<file path="config.mk">
export PLATFORM = ihp-sg13g2
export DESIGN_NAME = euclid_array_ctrl
export DESIGN_NICKNAME = d
export VERILOG_FILES = /design/src/rtl/rs_euclid_pkg.sv /design/src/rtl/euclid_syn_buf.sv /design/src/rtl/euclid_array_ctrl.sv
export SDC_FILE = /design/constraint.sdc
export NUM_CORES = 1
export LEC_CHECK = 0
export BUFFER_PORTS_ARGS = -buffer_cell sg13g2_buf_2
export CORE_MARGIN = 20
export CORE_UTILIZATION = 58
export DETAILED_ROUTE_END_ITERATION = 7
export PLACE_DENSITY = 0.82
export RECOVER_POWER = 25
export SLEW_MARGIN = 20
export SYNTH_ARGS = -nofsm -noshare
export SYNTH_HDL_FRONTEND = slang
export SYNTH_SLANG_ARGS = --single-unit
</file>
<file path="constraint.sdc">
create_clock -name clk -period 1.5 [get_ports clk]
set_input_delay 0.15 -clock clk [delete_from_list [all_inputs] [get_ports clk]]
set_output_delay 0.15 -clock clk [all_outputs]
set_load 0.05 [all_outputs]
</file>
<file path="src/rtl/rs_euclid_pkg.sv">
// Shared constants, state encoding and widths for the RS Euclidean key-equation controller.
package rs_euclid_pkg;

  localparam int unsigned T       = 8;
  localparam int unsigned SYM_W   = 8;
  localparam int unsigned DEG_W   = 6;
  localparam int unsigned TMO_CYC = 256;

  localparam int unsigned N_SYN = 2 * T;
  localparam int unsigned FL    = 2 * T + 1;
  localparam int unsigned IDX_W = $clog2(N_SYN);
  localparam int unsigned K_W   = $clog2(FL);

  localparam logic [SYM_W-1:0] GF_ONE = 8'h01;

  typedef enum logic [2:0] {
    IDLE,
    LOAD,
    FEED,
    WAIT,
    DRAIN,
    BYPASS,
    DONE
  } ctrl_state_e;

endpackage

</file>
<file path="src/rtl/euclid_syn_buf.sv">
// 2T-entry syndrome register file: ascending write pointer during LOAD,
// descending read index during FEED, running nonzero flag over the block.
module euclid_syn_buf
  import rs_euclid_pkg::*;
(
  input  logic             clk,
  input  logic             rst_n,
  input  logic             wr_en,
  input  logic             wr_first,
  input  logic [SYM_W-1:0] wr_data,
  input  logic             rd_load,
  input  logic             rd_dec,
  output logic [IDX_W-1:0] wr_cnt,
  output logic [SYM_W-1:0] rd_data,
  output logic             nz
);

  logic [SYM_W-1:0] mem [N_SYN];
  logic [IDX_W-1:0] wr_ptr;
  logic [IDX_W-1:0] wr_idx;
  logic [IDX_W-1:0] rd_idx;

  // The first symbol of a block restarts the pointer and the flag in the same cycle.
  assign wr_idx  = wr_first ? '0 : wr_ptr;
  assign wr_cnt  = wr_ptr;
  assign rd_data = mem[rd_idx];

  always_ff @(posedge clk or negedge rst_n) begin
    if (!rst_n) begin
      for (int unsigned i = 0; i < N_SYN; i++) mem[i] <= '0;
      wr_ptr <= '0;
      rd_idx <= '0;
      nz     <= 1'b0;
    end else begin
      if (wr_en) begin
        mem[wr_idx] <= wr_data;
        wr_ptr      <= wr_idx + 1'b1;
        nz          <= (wr_first ? 1'b0 : nz) | (|wr_data);
      end
      if (rd_load)
        rd_idx <= IDX_W'(N_SYN - 1);
      else if (rd_dec)
        rd_idx <= rd_idx - 1'b1;
    end
  end

endmodule

</file>
<file path="src/rtl/euclid_array_ctrl.sv">
// Sequencer for the systolic Euclidean array: loads 2T syndromes, feeds the initial frame,
// drains Lambda/Omega. Define EUCLID_CTRL_TIMEOUT_EN for the WAIT watchdog and err output.
module euclid_array_ctrl
  import rs_euclid_pkg::*;
(
  input  logic             clk,
  input  logic             reset,
  input  logic [SYM_W-1:0] syn_in,
  input  logic             syn_valid,
  output logic             syn_ready,
  output logic             arr_en,
  output logic             arr_start,
  output logic             arr_stop,
  output logic [DEG_W-1:0] arr_deg_R,
  output logic [DEG_W-1:0] arr_deg_Q,
  output logic [SYM_W-1:0] arr_R,
  output logic [SYM_W-1:0] arr_Q,
  output logic [SYM_W-1:0] arr_L,
  output logic [SYM_W-1:0] arr_U,
  input  logic             res_st,
  input  logic [SYM_W-1:0] res_R,
  input  logic [SYM_W-1:0] res_L,
  input  logic [DEG_W-1:0] res_deg_R,
  output logic [SYM_W-1:0] lam_out,
  output logic [SYM_W-1:0] omg_out,
  output logic             coef_valid,
  output logic             coef_first,
  output logic [DEG_W-1:0] deg_omega,
  output logic             no_err,
  output logic             done,
  output logic             busy
`ifdef EUCLID_CTRL_TIMEOUT_EN
  ,
  output logic             err
`endif
);

  ctrl_state_e      state;
  logic [K_W-1:0]   k;
  logic             accept;
  logic             last_acc;
  logic             all_nz;
  logic             nz;
  logic             k_last;
  logic [IDX_W-1:0] wr_cnt;
  logic [SYM_W-1:0] rd_data;

`ifdef EUCLID_CTRL_TIMEOUT_EN
  localparam int unsigned WD_W = $clog2(TMO_CYC + 1);
  logic [WD_W-1:0] wd;
`endif

  assign accept    = syn_valid & syn_ready;
  assign last_acc  = accept && (state == LOAD) && (wr_cnt == IDX_W'(N_SYN - 1));
  assign all_nz    = nz | (|syn_in);
  assign k_last    = (k == K_W'(FL - 1));
  assign arr_L     = '0;
  assign arr_stop  = 1'b0;

  euclid_syn_buf u_syn_buf (
    .clk      (clk),
    .rst_n    (reset),
    .wr_en    (accept),
    .wr_first (state == IDLE),
    .wr_data  (syn_in),
    .rd_load  (last_acc),
    .rd_dec   (state == FEED),
    .wr_cnt   (wr_cnt),
    .rd_data  (rd_data),
    .nz       (nz)
  );

  always_ff @(posedge clk or negedge reset) begin
    if (!reset) begin
      state      <= IDLE;
      k          <= '0;
      syn_ready  <= 1'b0;
      arr_en     <= 1'b0;
      arr_start  <= 1'b1;
      arr_deg_R  <= '0;
      arr_deg_Q  <= '0;
      arr_R      <= '0;
      arr_Q      <= '0;
      arr_U      <= '0;
      lam_out    <= '0;
      omg_out    <= '0;
      coef_valid <= 1'b0;
      coef_first <= 1'b0;
      deg_omega  <= '0;
      no_err     <= 1'b0;
      done       <= 1'b0;
      busy       <= 1'b0;
`ifdef EUCLID_CTRL_TIMEOUT_EN
      err        <= 1'b0;
      wd         <= '0;
`endif
    end else begin
      done       <= 1'b0;
      coef_first <= 1'b0;
      case (state)
        IDLE: begin
          syn_ready <= 1'b1;
          if (accept) begin
            state  <= LOAD;
            busy   <= 1'b1;
            no_err <= 1'b0;
`ifdef EUCLID_CTRL_TIMEOUT_EN
            err    <= 1'b0;
`endif
          end
        end
        LOAD: begin
          if (last_acc) begin
            syn_ready <= 1'b0;
            k         <= '0;
            if (all_nz) begin
              state     <= FEED;
              arr_en    <= 1'b1;
              arr_start <= 1'b0;
              arr_R     <= GF_ONE;
              arr_Q     <= '0;
              arr_U     <= '0;
              arr_deg_R <= DEG_W'(N_SYN);
              arr_deg_Q <= DEG_W'(N_SYN - 1);
            end else begin
              state      <= BYPASS;
              coef_valid <= 1'b1;
              coef_first <= 1'b1;
              lam_out    <= '0;
              omg_out    <= '0;
              deg_omega  <= '0;
              no_err     <= 1'b1;
            end
          end
        end
        // Outputs are registered one step ahead: at index k the value for k+1 is loaded.
        FEED: begin
          arr_start <= 1'b1;
          arr_R     <= '0;
          if (k_last) begin
            state     <= WAIT;
            k         <= '0;
            arr_Q     <= '0;
            arr_U     <= '0;
            arr_deg_R <= '0;
            arr_deg_Q <= '0;
          end else begin
            k     <= k + 1'b1;
            arr_Q <= rd_data;
            arr_U <= (k == K_W'(FL - 2)) ? GF_ONE : '0;
          end
        end
        WAIT: begin
          if (!res_st) begin
            state      <= DRAIN;
            k          <= '0;
            coef_valid <= 1'b1;
            coef_first <= 1'b1;
            lam_out    <= res_L;
            omg_out    <= res_R;
            deg_omega  <= res_deg_R;
`ifdef EUCLID_CTRL_TIMEOUT_EN
            wd         <= '0;
          end else if (wd == WD_W'(TMO_CYC - 1)) begin
            state  <= DONE;
            wd     <= '0;
            arr_en <= 1'b0;
            done   <= 1'b1;
            err    <= 1'b1;
          end else begin
            wd <= wd + 1'b1;
`endif
          end
        end
        DRAIN: begin
          if (k_last) begin
            state      <= DONE;
            k          <= '0;
            coef_valid <= 1'b0;
            lam_out    <= '0;
            omg_out    <= '0;
            arr_en     <= 1'b0;
            done       <= 1'b1;
          end else begin
            k       <= k + 1'b1;
            lam_out <= res_L;
            omg_out <= res_R;
          end
        end
        BYPASS: begin
          if (k_last) begin
            state      <= DONE;
            k          <= '0;
            coef_valid <= 1'b0;
            lam_out    <= '0;
            done       <= 1'b1;
          end else begin
            k       <= k + 1'b1;
            lam_out <= (k == K_W'(FL - 2)) ? GF_ONE : '0;
          end
        end
        DONE: begin
          state     <= IDLE;
          busy      <= 1'b0;
          syn_ready <= 1'b1;
        end
        default: state <= IDLE;
      endcase
    end
  end

endmodule

</file>
==> results.sh, run 1 <==
export IMPL_path_max_fanout=8
export IMPL_clock_latency_ns=0.37
export IMPL_fmax_ghz=0.711
export IMPL_drtIter0Drc=450
export IMPL_synth_ff_type="dfrbpq_1"
export IMPL_cap_viol_max_count=0
export IMPL_fin_ws_ns=0.0934
export IMPL_drt_metal2_wl_um=16800
export IMPL_wl_metal3_um=14800
export IMPL_core_um2=27300
export IMPL_critPathLaunch="syn_ready"
export IMPL_final_nets=929
export IMPL_cts_buffers=49
export IMPL_dp_hpwl_um=24000
export IMPL_arrival_ns=1.65
export IMPL_synth_top_area_share_pct=55.5
export IMPL_tns_ns=0
export IMPL_p_int_mw=15.4
export IMPL_initial_core_util_pct=60.1
export IMPL_finalCritPeriodShare_pct=93.8
export IMPL_clk_pin_slew_worst_paths_ns=0.03
export IMPL_ys_seq_area_share_pct=55.5
export IMPL_fillers=1137
export IMPL_drt_pre_antenna_iters=4
export IMPL_max_slew_worst_pin_slew_ns=0.411
export IMPL_drive_gt1_share_pct=18.2
export IMPL_drv_fanout=1
export IMPL_hp_class="in -> reg"
export IMPL_die_w_um=208
export IMPL_p_comb_share_pct=28.1
export IMPL_worstReg2RegStart="syn_ready"
export IMPL_area_growth_pct=15.1
export IMPL_startpoint_type="flip-flop"
export IMPL_tritoncts="built"
export IMPL_cp_end_kind="flip-flop"
export IMPL_gp_congestion=0.551
export IMPL_seq_power_share_pct=48.9
export IMPL_multi_input_area_um2=6180
export IMPL_violations="fanout limit"
export IMPL_place_ws_ns=0.0683
export IMPL_diodes=0
export IMPL_cpMaxStageDelayCell="dfrbpq_1"
export IMPL_overflow=0
export IMPL_drc_errors=0
export IMPL_synthCells=711
export IMPL_final_seq_area_um2=9110
export IMPL_ctsRootBufferMaster="buf_8"
export IMPL_numClockSinks=186
export IMPL_grt_pass1_vias=6567
export IMPL_syn_area_um2=16400
export IMPL_cts_path_max_buffers=3
export IMPL_drv_slew=0
export IMPL_cellPowerDensity_nw_per_um2=1090
export IMPL_p_total_mw=20.6
export IMPL_finish_instance_area_um2=18900
export IMPL_placed_area_um2=17200
export IMPL_ys_warnings_count=1
export IMPL_dieArea_um2=43400
export IMPL_post_drt_wl_per_cell_um=36.3
export IMPL_grtUsageTotal_pct=9.93
export IMPL_status="finished with violations"
export IMPL_synth_distinct_cells=37
export IMPL_setup_violations_final=0
export IMPL_worstPathRequired_ns=1.75
export IMPL_wl_um=32600
export IMPL_antenna_found_initial=0
export IMPL_skew_ns=0.00584
export IMPL_critPathKind="reg -> reg"
export IMPL_p_sw_mw=5.15
export IMPL_ir_drop_uv=11600
export IMPL_period_minus_slack_ns=1.41
export IMPL_switching_share_pct=25.0
export IMPL_io_pins=109
export IMPL_holdCritStartpoint="syn_in[1]"
export IMPL_max_stage_delay_ns=0.23
export IMPL_h_tree_depth=5
export IMPL_synth_area_leaders="dfrbpq_1 (55%), mux2_1 (17%), mux4_1 (7.4%), buf_1 (2.5%), o21ai_1 (2.5%)"
export IMPL_dr_max_layer_used="Metal4"
export IMPL_hold_viol_final=0
export IMPL_synth_seq_cells=186
export IMPL_p_leak_nw=680
export IMPL_cp_cell_sequence="nand2_2, nor3_1, nor2b_1, nor2b_2, buf_4, mux2_1"
export IMPL_grt_start_max_net_pins=17
export IMPL_p_clk_share_pct=23.0
export IMPL_vias=6251
export IMPL_detail_route_antenna_nets=0
export IMPL_wl_metal4_um=1020
export IMPL_holdWs_ns=0.0269
export IMPL_syn_avg_cell_area_um2=23.1
export IMPL_rsz0062_at_grt="no"
export IMPL_num_tap_cells=0
export IMPL_grt_pass1_wl_um=48500
export IMPL_die_height_um=208
export IMPL_synth_area_leader_cell="dfrbpq_1"
export IMPL_port_buffers=78
export IMPL_timing_slew_headroom_pct=83.6
export IMPL_rows=43
export IMPL_avgViaCountPerCell=6.95
[placed cells by master (no fill, tap or decap), types with 2 or more instances in the layout]
cell,instances
nand3_1,19
tielo,30
nor2b_2,3
a221oi_1,2
nor4_1,3
nor2b_1,13
and2_1,24
mux4_1,32
nand2_1,23
o21ai_1,45
buf_2,94
nand2b_1,10
inv_1,18
nand3b_1,3
nand4_1,3
nand2_2,2
a21oi_2,2
nor3_2,3
mux2_1,153
buf_8,35
dlygate4sd3_1,9
dfrbpq_1,186
buf_16,16
xnor2_1,2
a21oi_1,19
a21o_1,17
nor4_2,2
nor2_1,19
buf_4,4
buf_1,95
nor3_1,4
[through the flow]
stage | cells | util, %
2_1_floorplan | 740 | -
3_3_place_gp | 834 | 63.2
3_5_place_dp | 834 | 63.2
4_1_cts | 898 | 69.3
5_1_grt | 899 | 69.2
6_report | 899 | 69.2
[layer usage]
metal   GRT usage [%]  vias to the layer above
Metal5              0                        -
Metal4          0.258                        0
Metal3           15.9                      180
Metal2           24.5                     3070
Metal1              -                     3001
[worst max-delay path: cells and delay by family (launching register included)]
kind | cells | cell delay (ns)
buffers and inverters | 1 | 0.16
flip-flops | 1 | 0.23
multiplexers | 1 | 0.20
AND/OR/NAND/NOR | 4 | 0.69
[worst paths after layout]
kind | endpoint | slack, ns | cells after the start
max | u_syn_buf.mem[118] | 0.09 | 6
max reg2reg | u_syn_buf.mem[118] | 0.09 | 6
min reg2reg | deg_omega[2] | 0.30 | 2
min in group asynchronous | u_syn_buf.mem[57] | 0.23 | 2
max in group asynchronous | u_syn_buf.mem[46] | 0.61 | 4
min | u_syn_buf.mem[113] | 0.03 | 2
[cell type report]
type	instances	area share, %
clock buffers	49	7.95
clock inverters	6	0.173
inverters	13	0.384
multi-input cells	411	32.7
flip-flops and latches	186	48.2
tie cells	30	1.15
repair buffers	204	9.49
[flip-flops by register name, indices dropped and copies added (netlist names), 3 cells and up]
register	count
u_syn_buf.mem	128
arr_Q	8
lam_out	8
omg_out	8
deg_omega	6
k	5
u_syn_buf.rd_idx	4
u_syn_buf.wr_cnt	4
state	3
[Yosys cell counts (2+ instances only)]
master	number
a21o_1	18
a21oi_1	19
a21oi_2	2
a221oi_1	2
and2_1	24
buf_1	57
buf_2	13
buf_4	20
buf_8	10
dfrbpq_1	186
inv_1	12
mux2_1	153
mux4_1	32
nand2_1	23
nand2_2	2
nand2b_1	10
nand3_1	19
nand3b_1	3
nand4_1	3
nor2_1	19
nor2b_1	13
nor2b_2	3
nor3_1	4
nor3_2	3
nor4_1	3
nor4_2	2
o21ai_1	45
xnor2_1	2
[power by group through the flow]
stage | clock (mW) | combinational, mW | sequential, mW
CTS | 4.74 | 5.75 | 10.1
finish | 4.72 | 5.79 | 10.1
detailed placement | 0 | 5.68 | 10.1
global placement | 0 | 5.52 | 10.0
global route | 4.95 | 6.14 | 10.2
floorplan | 0 | 4.16 | 10.3
[cell families (layout without fill, tap and decap cells)]
group | after synthesis | in the layout | share of synthesized area [%]
xor+xnor | 3 | 3 | 0.265
flops | 186 | 186 | 55.5
mux | 185 | 185 | 24.3
buf+inv | 113 | 272 | 6.88
compound gates | 87 | 87 | 5.35
other cells | 1 | 30 | 0.0442
simple gates | 136 | 136 | 7.66
[what timing repair did]
item	CTS	global route
resized for setup	0	1
setup buffers	0	1
setup endpoints to repair	0	9
endpoints found under the hold margin	10	0
hold buffers	9	0
(Power assumes the default switching activity.)
==> run 2: changes to the inputs <==
==> constraint.sdc (replaced) <==
create_clock -name clk -period 1.3 [get_ports clk]
set_input_delay 0.13 -clock clk [delete_from_list [all_inputs] [get_ports clk]]
set_output_delay 0.13 -clock clk [all_outputs]
set_load 0.05 [all_outputs]
==> results.sh, run 2 (synthesis gave the netlist of run 1 again) <==
export IMPL_metal4_usage_pct=0.424
export IMPL_io_pins=109
export IMPL_tritoncts="built"
export IMPL_cts_buffers=49
export IMPL_max_slew_worst_pin_slew_ns=0.267
export IMPL_grt_pass1_wl_um=49600
export IMPL_drive_gt1_share_pct=21.8
export IMPL_avgViaCountPerCell=6.87
export IMPL_hp_class="in -> reg"
export IMPL_grt_pass1_vias=6565
export IMPL_grt_util_metal2_pct=25.9
export IMPL_drv_fanout=1
export IMPL_cp_end_kind="flip-flop"
export IMPL_placed_area_um2=17800
export IMPL_clk_pin_slew_worst_paths_ns=0.03
export IMPL_place_ws_ns=-0.0555
export IMPL_ir_drop_uv=17400
export IMPL_cts_path_max_buffers=3
export IMPL_clock_latency_ns=0.39
export IMPL_fin_util_pct=72.1
export IMPL_final_nets=967
export IMPL_grtUsagemetal3_pct=15.7
export IMPL_vias=6437
export IMPL_post_drt_wl_per_cell_um=36.8
export IMPL_drc_errors=0
export IMPL_hold_viol_final=0
export IMPL_worstReg2RegStart="state[0]"
export IMPL_cpMaxStageDelayCell="dfrbpq_1"
export IMPL_core_um2=27300
export IMPL_drv_slew=0
export IMPL_setup_violations_final=0
export IMPL_rr_worst_depth=7
export IMPL_violations="fanout limit"
export IMPL_cp_cell_sequence="buf_2, buf_4, nor2b_2, o21ai_1, a21o_1, a21o_1, mux2_1"
export IMPL_die_height_um=208
export IMPL_r2r_slack_ns=0.05
export IMPL_p_leak_nw=661
export IMPL_detail_route_antenna_nets=0
export IMPL_timing_slew_headroom_pct=89.3
export IMPL_path_max_fanout=8
export IMPL_die_w_um=208
export IMPL_worstPathRequired_ns=1.57
export IMPL_layout_common_cells="dfrbpq_1 (185), mux2_1 (153), buf_1 (105)"
export IMPL_final_common_cell="dfrbpq_1"
export IMPL_num_tap_cells=0
export IMPL_antenna_found_initial=0
export IMPL_diodes=0
export IMPL_drt_pre_antenna_iters=4
export IMPL_rows=43
export IMPL_largest_reg_flops=128
export IMPL_gp_congestion=0.551
export IMPL_max_stage_delay_ns=0.19
export IMPL_startpoint_type="flip-flop"
export IMPL_ctsRootBufferMaster="buf_8"
export IMPL_critPathLaunch="state[0]"
export IMPL_critPathKind="reg -> reg"
export IMPL_fin_ws_ns=0.0539
export IMPL_drtIter0Drc=400
export IMPL_overflow=0
export IMPL_cap_viol_max_count=0
export IMPL_period_minus_slack_ns=1.25
export IMPL_cp_common_cell="a21o_1"
export IMPL_grt_busiest_layer="Metal2"
export IMPL_dp_hpwl_um=24200
export IMPL_rr_endpoint="state[0]"
export IMPL_finish_instance_area_um2=19700
export IMPL_initial_core_util_pct=60.1
export IMPL_largest_register="u_syn_buf.mem"
export IMPL_numClockSinks=186
export IMPL_arrival_ns=1.51
export IMPL_cellPowerDensity_nw_per_um2=1240
export IMPL_skew_ns=0.0216
export IMPL_wl_um=34400
export IMPL_h_tree_depth=5
export IMPL_finalCritPeriodShare_pct=95.9
export IMPL_endpoint="state[0]"
export IMPL_dieArea_um2=43400
export IMPL_fmax_ghz=0.803
export IMPL_grt_start_max_net_pins=17
export IMPL_grtUsageTotal_pct=10.2
export IMPL_port_buffers=78
export IMPL_area_growth_pct=19.9
export IMPL_status="finished with violations"
==> run 2: worst min-delay path by stage <==
stage | endpoint | depth (start not counted) | slack [ns] | from
2_1_floorplan | arr_Q[0] | 0 | 0.23 | reset
3_3_place_gp | deg_omega[5] | 2 | 0.29 | deg_omega[5]
3_5_place_dp | deg_omega[3] | 2 | 0.29 | deg_omega[3]
4_1_cts | lam_out[3] | 3 | 0.002 | res_L[3]
5_1_grt | omg_out[7] | 3 | 0.002 | res_R[7]
6_report | omg_out[5] | 3 | 0.02 | res_R[5]
==> run 2: routing by layer <==
metal | share of wire [%] | routed length (um) | up-vias
Metal1 | - | - | 3093
Metal4 | 4.7 | 1620 | 0
Metal5 | 0 | 0 | -
Metal2 | 53 | 18200 | 3079
Metal3 | 43 | 14700 | 265
==> run 2: critical path: cells and delay by family (launching register included) <==
family | cells | cell delay (ns)
flops | 1 | 0.19
buf+inv | 2 | 0.30
simple gates | 1 | 0.13
mux | 1 | 0.14
compound gates | 3 | 0.36
==> run 2: repair_timing <==
item	4_1_cts	5_1_grt
gates resized for setup	2	22
setup buffers	0	8
pin swaps	0	2
hold buffers	10	1
hold endpoints to repair	10	1
endpoints found under the setup margin	10	89
cloned	0	0
==> run 2: report_power, final <==
part           total, mW  internal, mW  switching (mW)
Clock               5.47          3.67            1.80
Combinational       7.42          3.97            3.45
Sequential          11.6          10.7           0.870
==> run 2: layout make-up <==
class	instances	area (um2)
inverter	13	74.4
clock inverter	6	32.7
timing repair buffer	242	2510
sequential	186	9110
clock buffer	49	1500
multi-input combinational	411	6250
tie	30	218
fill	1019	7610
==> run 2: metrics by stage <==
stage               instances  total power, mW  TNS, ns  hold slack [ns]
detailed placement        863             18.6   -0.401            0.294
floorplan                 740             16.7        0            0.227
global placement          863             18.3   -0.131            0.288
global route              937             25.3   -0.267          0.00241
CTS                       928             24.2        0          0.00163
finish                    937             24.5        0           0.0208
==> run 3: changes to the inputs <==
--- a/config.mk
+++ b/config.mk
@@ -6,6 +6,7 @@
 export NUM_CORES = 1
 export LEC_CHECK = 0
 export BUFFER_PORTS_ARGS = -buffer_cell sg13g2_buf_2
+export CORE_ASPECT_RATIO = 1.25
 export CORE_MARGIN = 20
 export CORE_UTILIZATION = 58
 export DETAILED_ROUTE_END_ITERATION = 7
==> results.sh, run 3 (synthesis gave the netlist of run 1 again) <==
export IMPL_p_leak_nw=701
export IMPL_antenna_found_initial=0
export IMPL_cellPowerDensity_nw_per_um2=1230
export IMPL_fmax_ghz=0.797
export IMPL_arrival_ns=1.51
export IMPL_fillers=1060
export IMPL_layout_common_cells="dfrbpq_1 (182), mux2_1 (153), buf_1 (97)"
export IMPL_timing_slew_headroom_pct=87.6
export IMPL_initial_core_util_pct=59.0
export IMPL_drt_pre_antenna_iters=4
export IMPL_io_pins=109
export IMPL_gp_congestion=0.609
export IMPL_cap_viol_max_count=0
export IMPL_die_height_um=228
export IMPL_cts_buffers=49
export IMPL_core_um2=27800
export IMPL_wl_um=33100
export IMPL_p_int_mw=18.1
export IMPL_startpoint_type="flip-flop"
export IMPL_path_max_fanout=7
export IMPL_hold_viol_final=0
export IMPL_cp_end_kind="flip-flop"
export IMPL_numClockSinks=186
export IMPL_drv_slew=0
export IMPL_seq_power_share_pct=48.2
export IMPL_grt_pass1_wl_um=49000
export IMPL_finish_instance_area_um2=19600
export IMPL_violations="fanout limit"
export IMPL_clock_latency_ns=0.38
export IMPL_rows=49
export IMPL_cp_common_cell="buf_1"
export IMPL_clk_pin_slew_worst_paths_ns=0.03
export IMPL_overflow=0
export IMPL_h_tree_depth=5
export IMPL_avgViaCountPerCell=6.94
export IMPL_cp_cell_sequence="buf_1, inv_1, nand2_1, o21ai_1, buf_1, and2_1, mux2_1"
export IMPL_period_minus_slack_ns=1.25
export IMPL_p_comb_share_pct=29.2
export IMPL_skew_ns=0.0181
export IMPL_detail_route_antenna_nets=0
export IMPL_grt_start_max_net_pins=17
export IMPL_drive_gt1_share_pct=20.6
export IMPL_ctsRootBufferMaster="buf_8"
export IMPL_grt_pass1_vias=6501
export IMPL_placed_area_um2=17600
export IMPL_post_drt_wl_per_cell_um=35.5
export IMPL_dp_hpwl_um=23400
export IMPL_final_nets=963
export IMPL_status="finished with violations"
export IMPL_largest_reg_flops=128
export IMPL_diodes=0
export IMPL_hp_class="in -> reg"
export IMPL_die_w_um=191
export IMPL_critPathKind="reg -> reg"
export IMPL_tns_ns=0
export IMPL_finalCritPeriodShare_pct=96.5
export IMPL_largest_register="u_syn_buf.mem"
export IMPL_worstPathRequired_ns=1.56
export IMPL_max_slew_worst_pin_slew_ns=0.311
export IMPL_port_buffers=78
export IMPL_area_growth_pct=19.3
export IMPL_vias=6473
export IMPL_drc_errors=0
export IMPL_ir_drop_uv=12300
export IMPL_final_common_cell="dfrbpq_1"
export IMPL_layout_cells_non_filler=933
export IMPL_rsz0062_at_grt="no"
export IMPL_setup_violations_final=0
export IMPL_dieArea_um2=43500
export IMPL_p_sw_mw=6.01
export IMPL_cpMaxStageDelayCell="dfrbpq_1"
export IMPL_drtIter0Drc=372
export IMPL_switching_share_pct=24.9
export IMPL_p_clk_share_pct=22.6
export IMPL_grtUsageTotal_pct=9.92
export IMPL_num_tap_cells=0
export IMPL_drv_fanout=1
export IMPL_tritoncts="built"
export IMPL_placed_cells=848
export IMPL_max_stage_delay_ns=0.24
export IMPL_cts_path_max_buffers=3
## run 3: routing by layer
layer	global-route usage [%]	up-vias	wire length [um]
Metal1	-	3076	-
Metal3	14.7	235	14000
Metal2	26.3	3158	17700
Metal4	0.114	4	1300
Metal5	0	-	39
## run 3: worst paths after layout
| path | from | cells after the start | slack (ns) | end |
|---|---|---|---|---|
| worst min register to register | no_err | 2 | 0.30 | no_err |
| min in group asynchronous | reset | 2 | 0.35 | lam_out[6] |
| worst max-delay path | state[0] | 7 | 0.05 | lam_out[2] |
| worst min-delay path | res_L[0] | 4 | 0.05 | lam_out[0] |
| max in group asynchronous | reset | 4 | 0.49 | u_syn_buf.mem[115] |
| worst max register to register | state[0] | 7 | 0.05 | lam_out[2] |
## run 3: power groups by stage
stage,sequential [mW],combinational [mW],clock [mW]
final,11.6,7.05,5.44
after global routing,11.8,7.45,5.70
after CTS,11.6,6.85,5.45
after detailed placement,11.6,6.75,0
after global placement,11.5,6.56,0
after floorplan,11.9,4.80,0
## run 3: critical path, delay by kind of cell (launching register included)
family,cells,cell delay [ns]
muxes,1,0.10
and+or+nand+nor,2,0.21
buffers and inverters,3,0.39
AOI/OAI and AO/OA,1,0.20
DFF,1,0.24
## run 3: layout make-up
cell class	instances	area, um2	area share [%]
inverter	13	72.6	0.370
multi-input combinational	411	6200	31.6
tie	30	218	1.11
clock inverter	6	32.7	0.167
sequential	186	9120	46.5
timing repair buffer	238	2450	12.5
clock buffer	49	1500	7.68
## run 3: through the flow
step	setup WS, ns	util, %	hold WS (ns)	power, mW
6_report	0.0457	70.4	0.0515	24.1
4_1_cts	0.000852	69.3	0.000635	23.9
5_1_grt	0.00412	70.4	0.00831	24.9
3_3_place_gp	-0.0215	63.2	0.289	18.1
3_5_place_dp	-0.0399	63.2	0.289	18.4
2_1_floorplan	0.0727	-	0.227	16.7
## run 3: repair_timing
action,CTS,global route
hold buffers,9,12
setup buffers,2,8
endpoints found under the hold margin,9,12
resized for setup,2,13
pin swaps,1,4
endpoints found under the setup margin,15,62
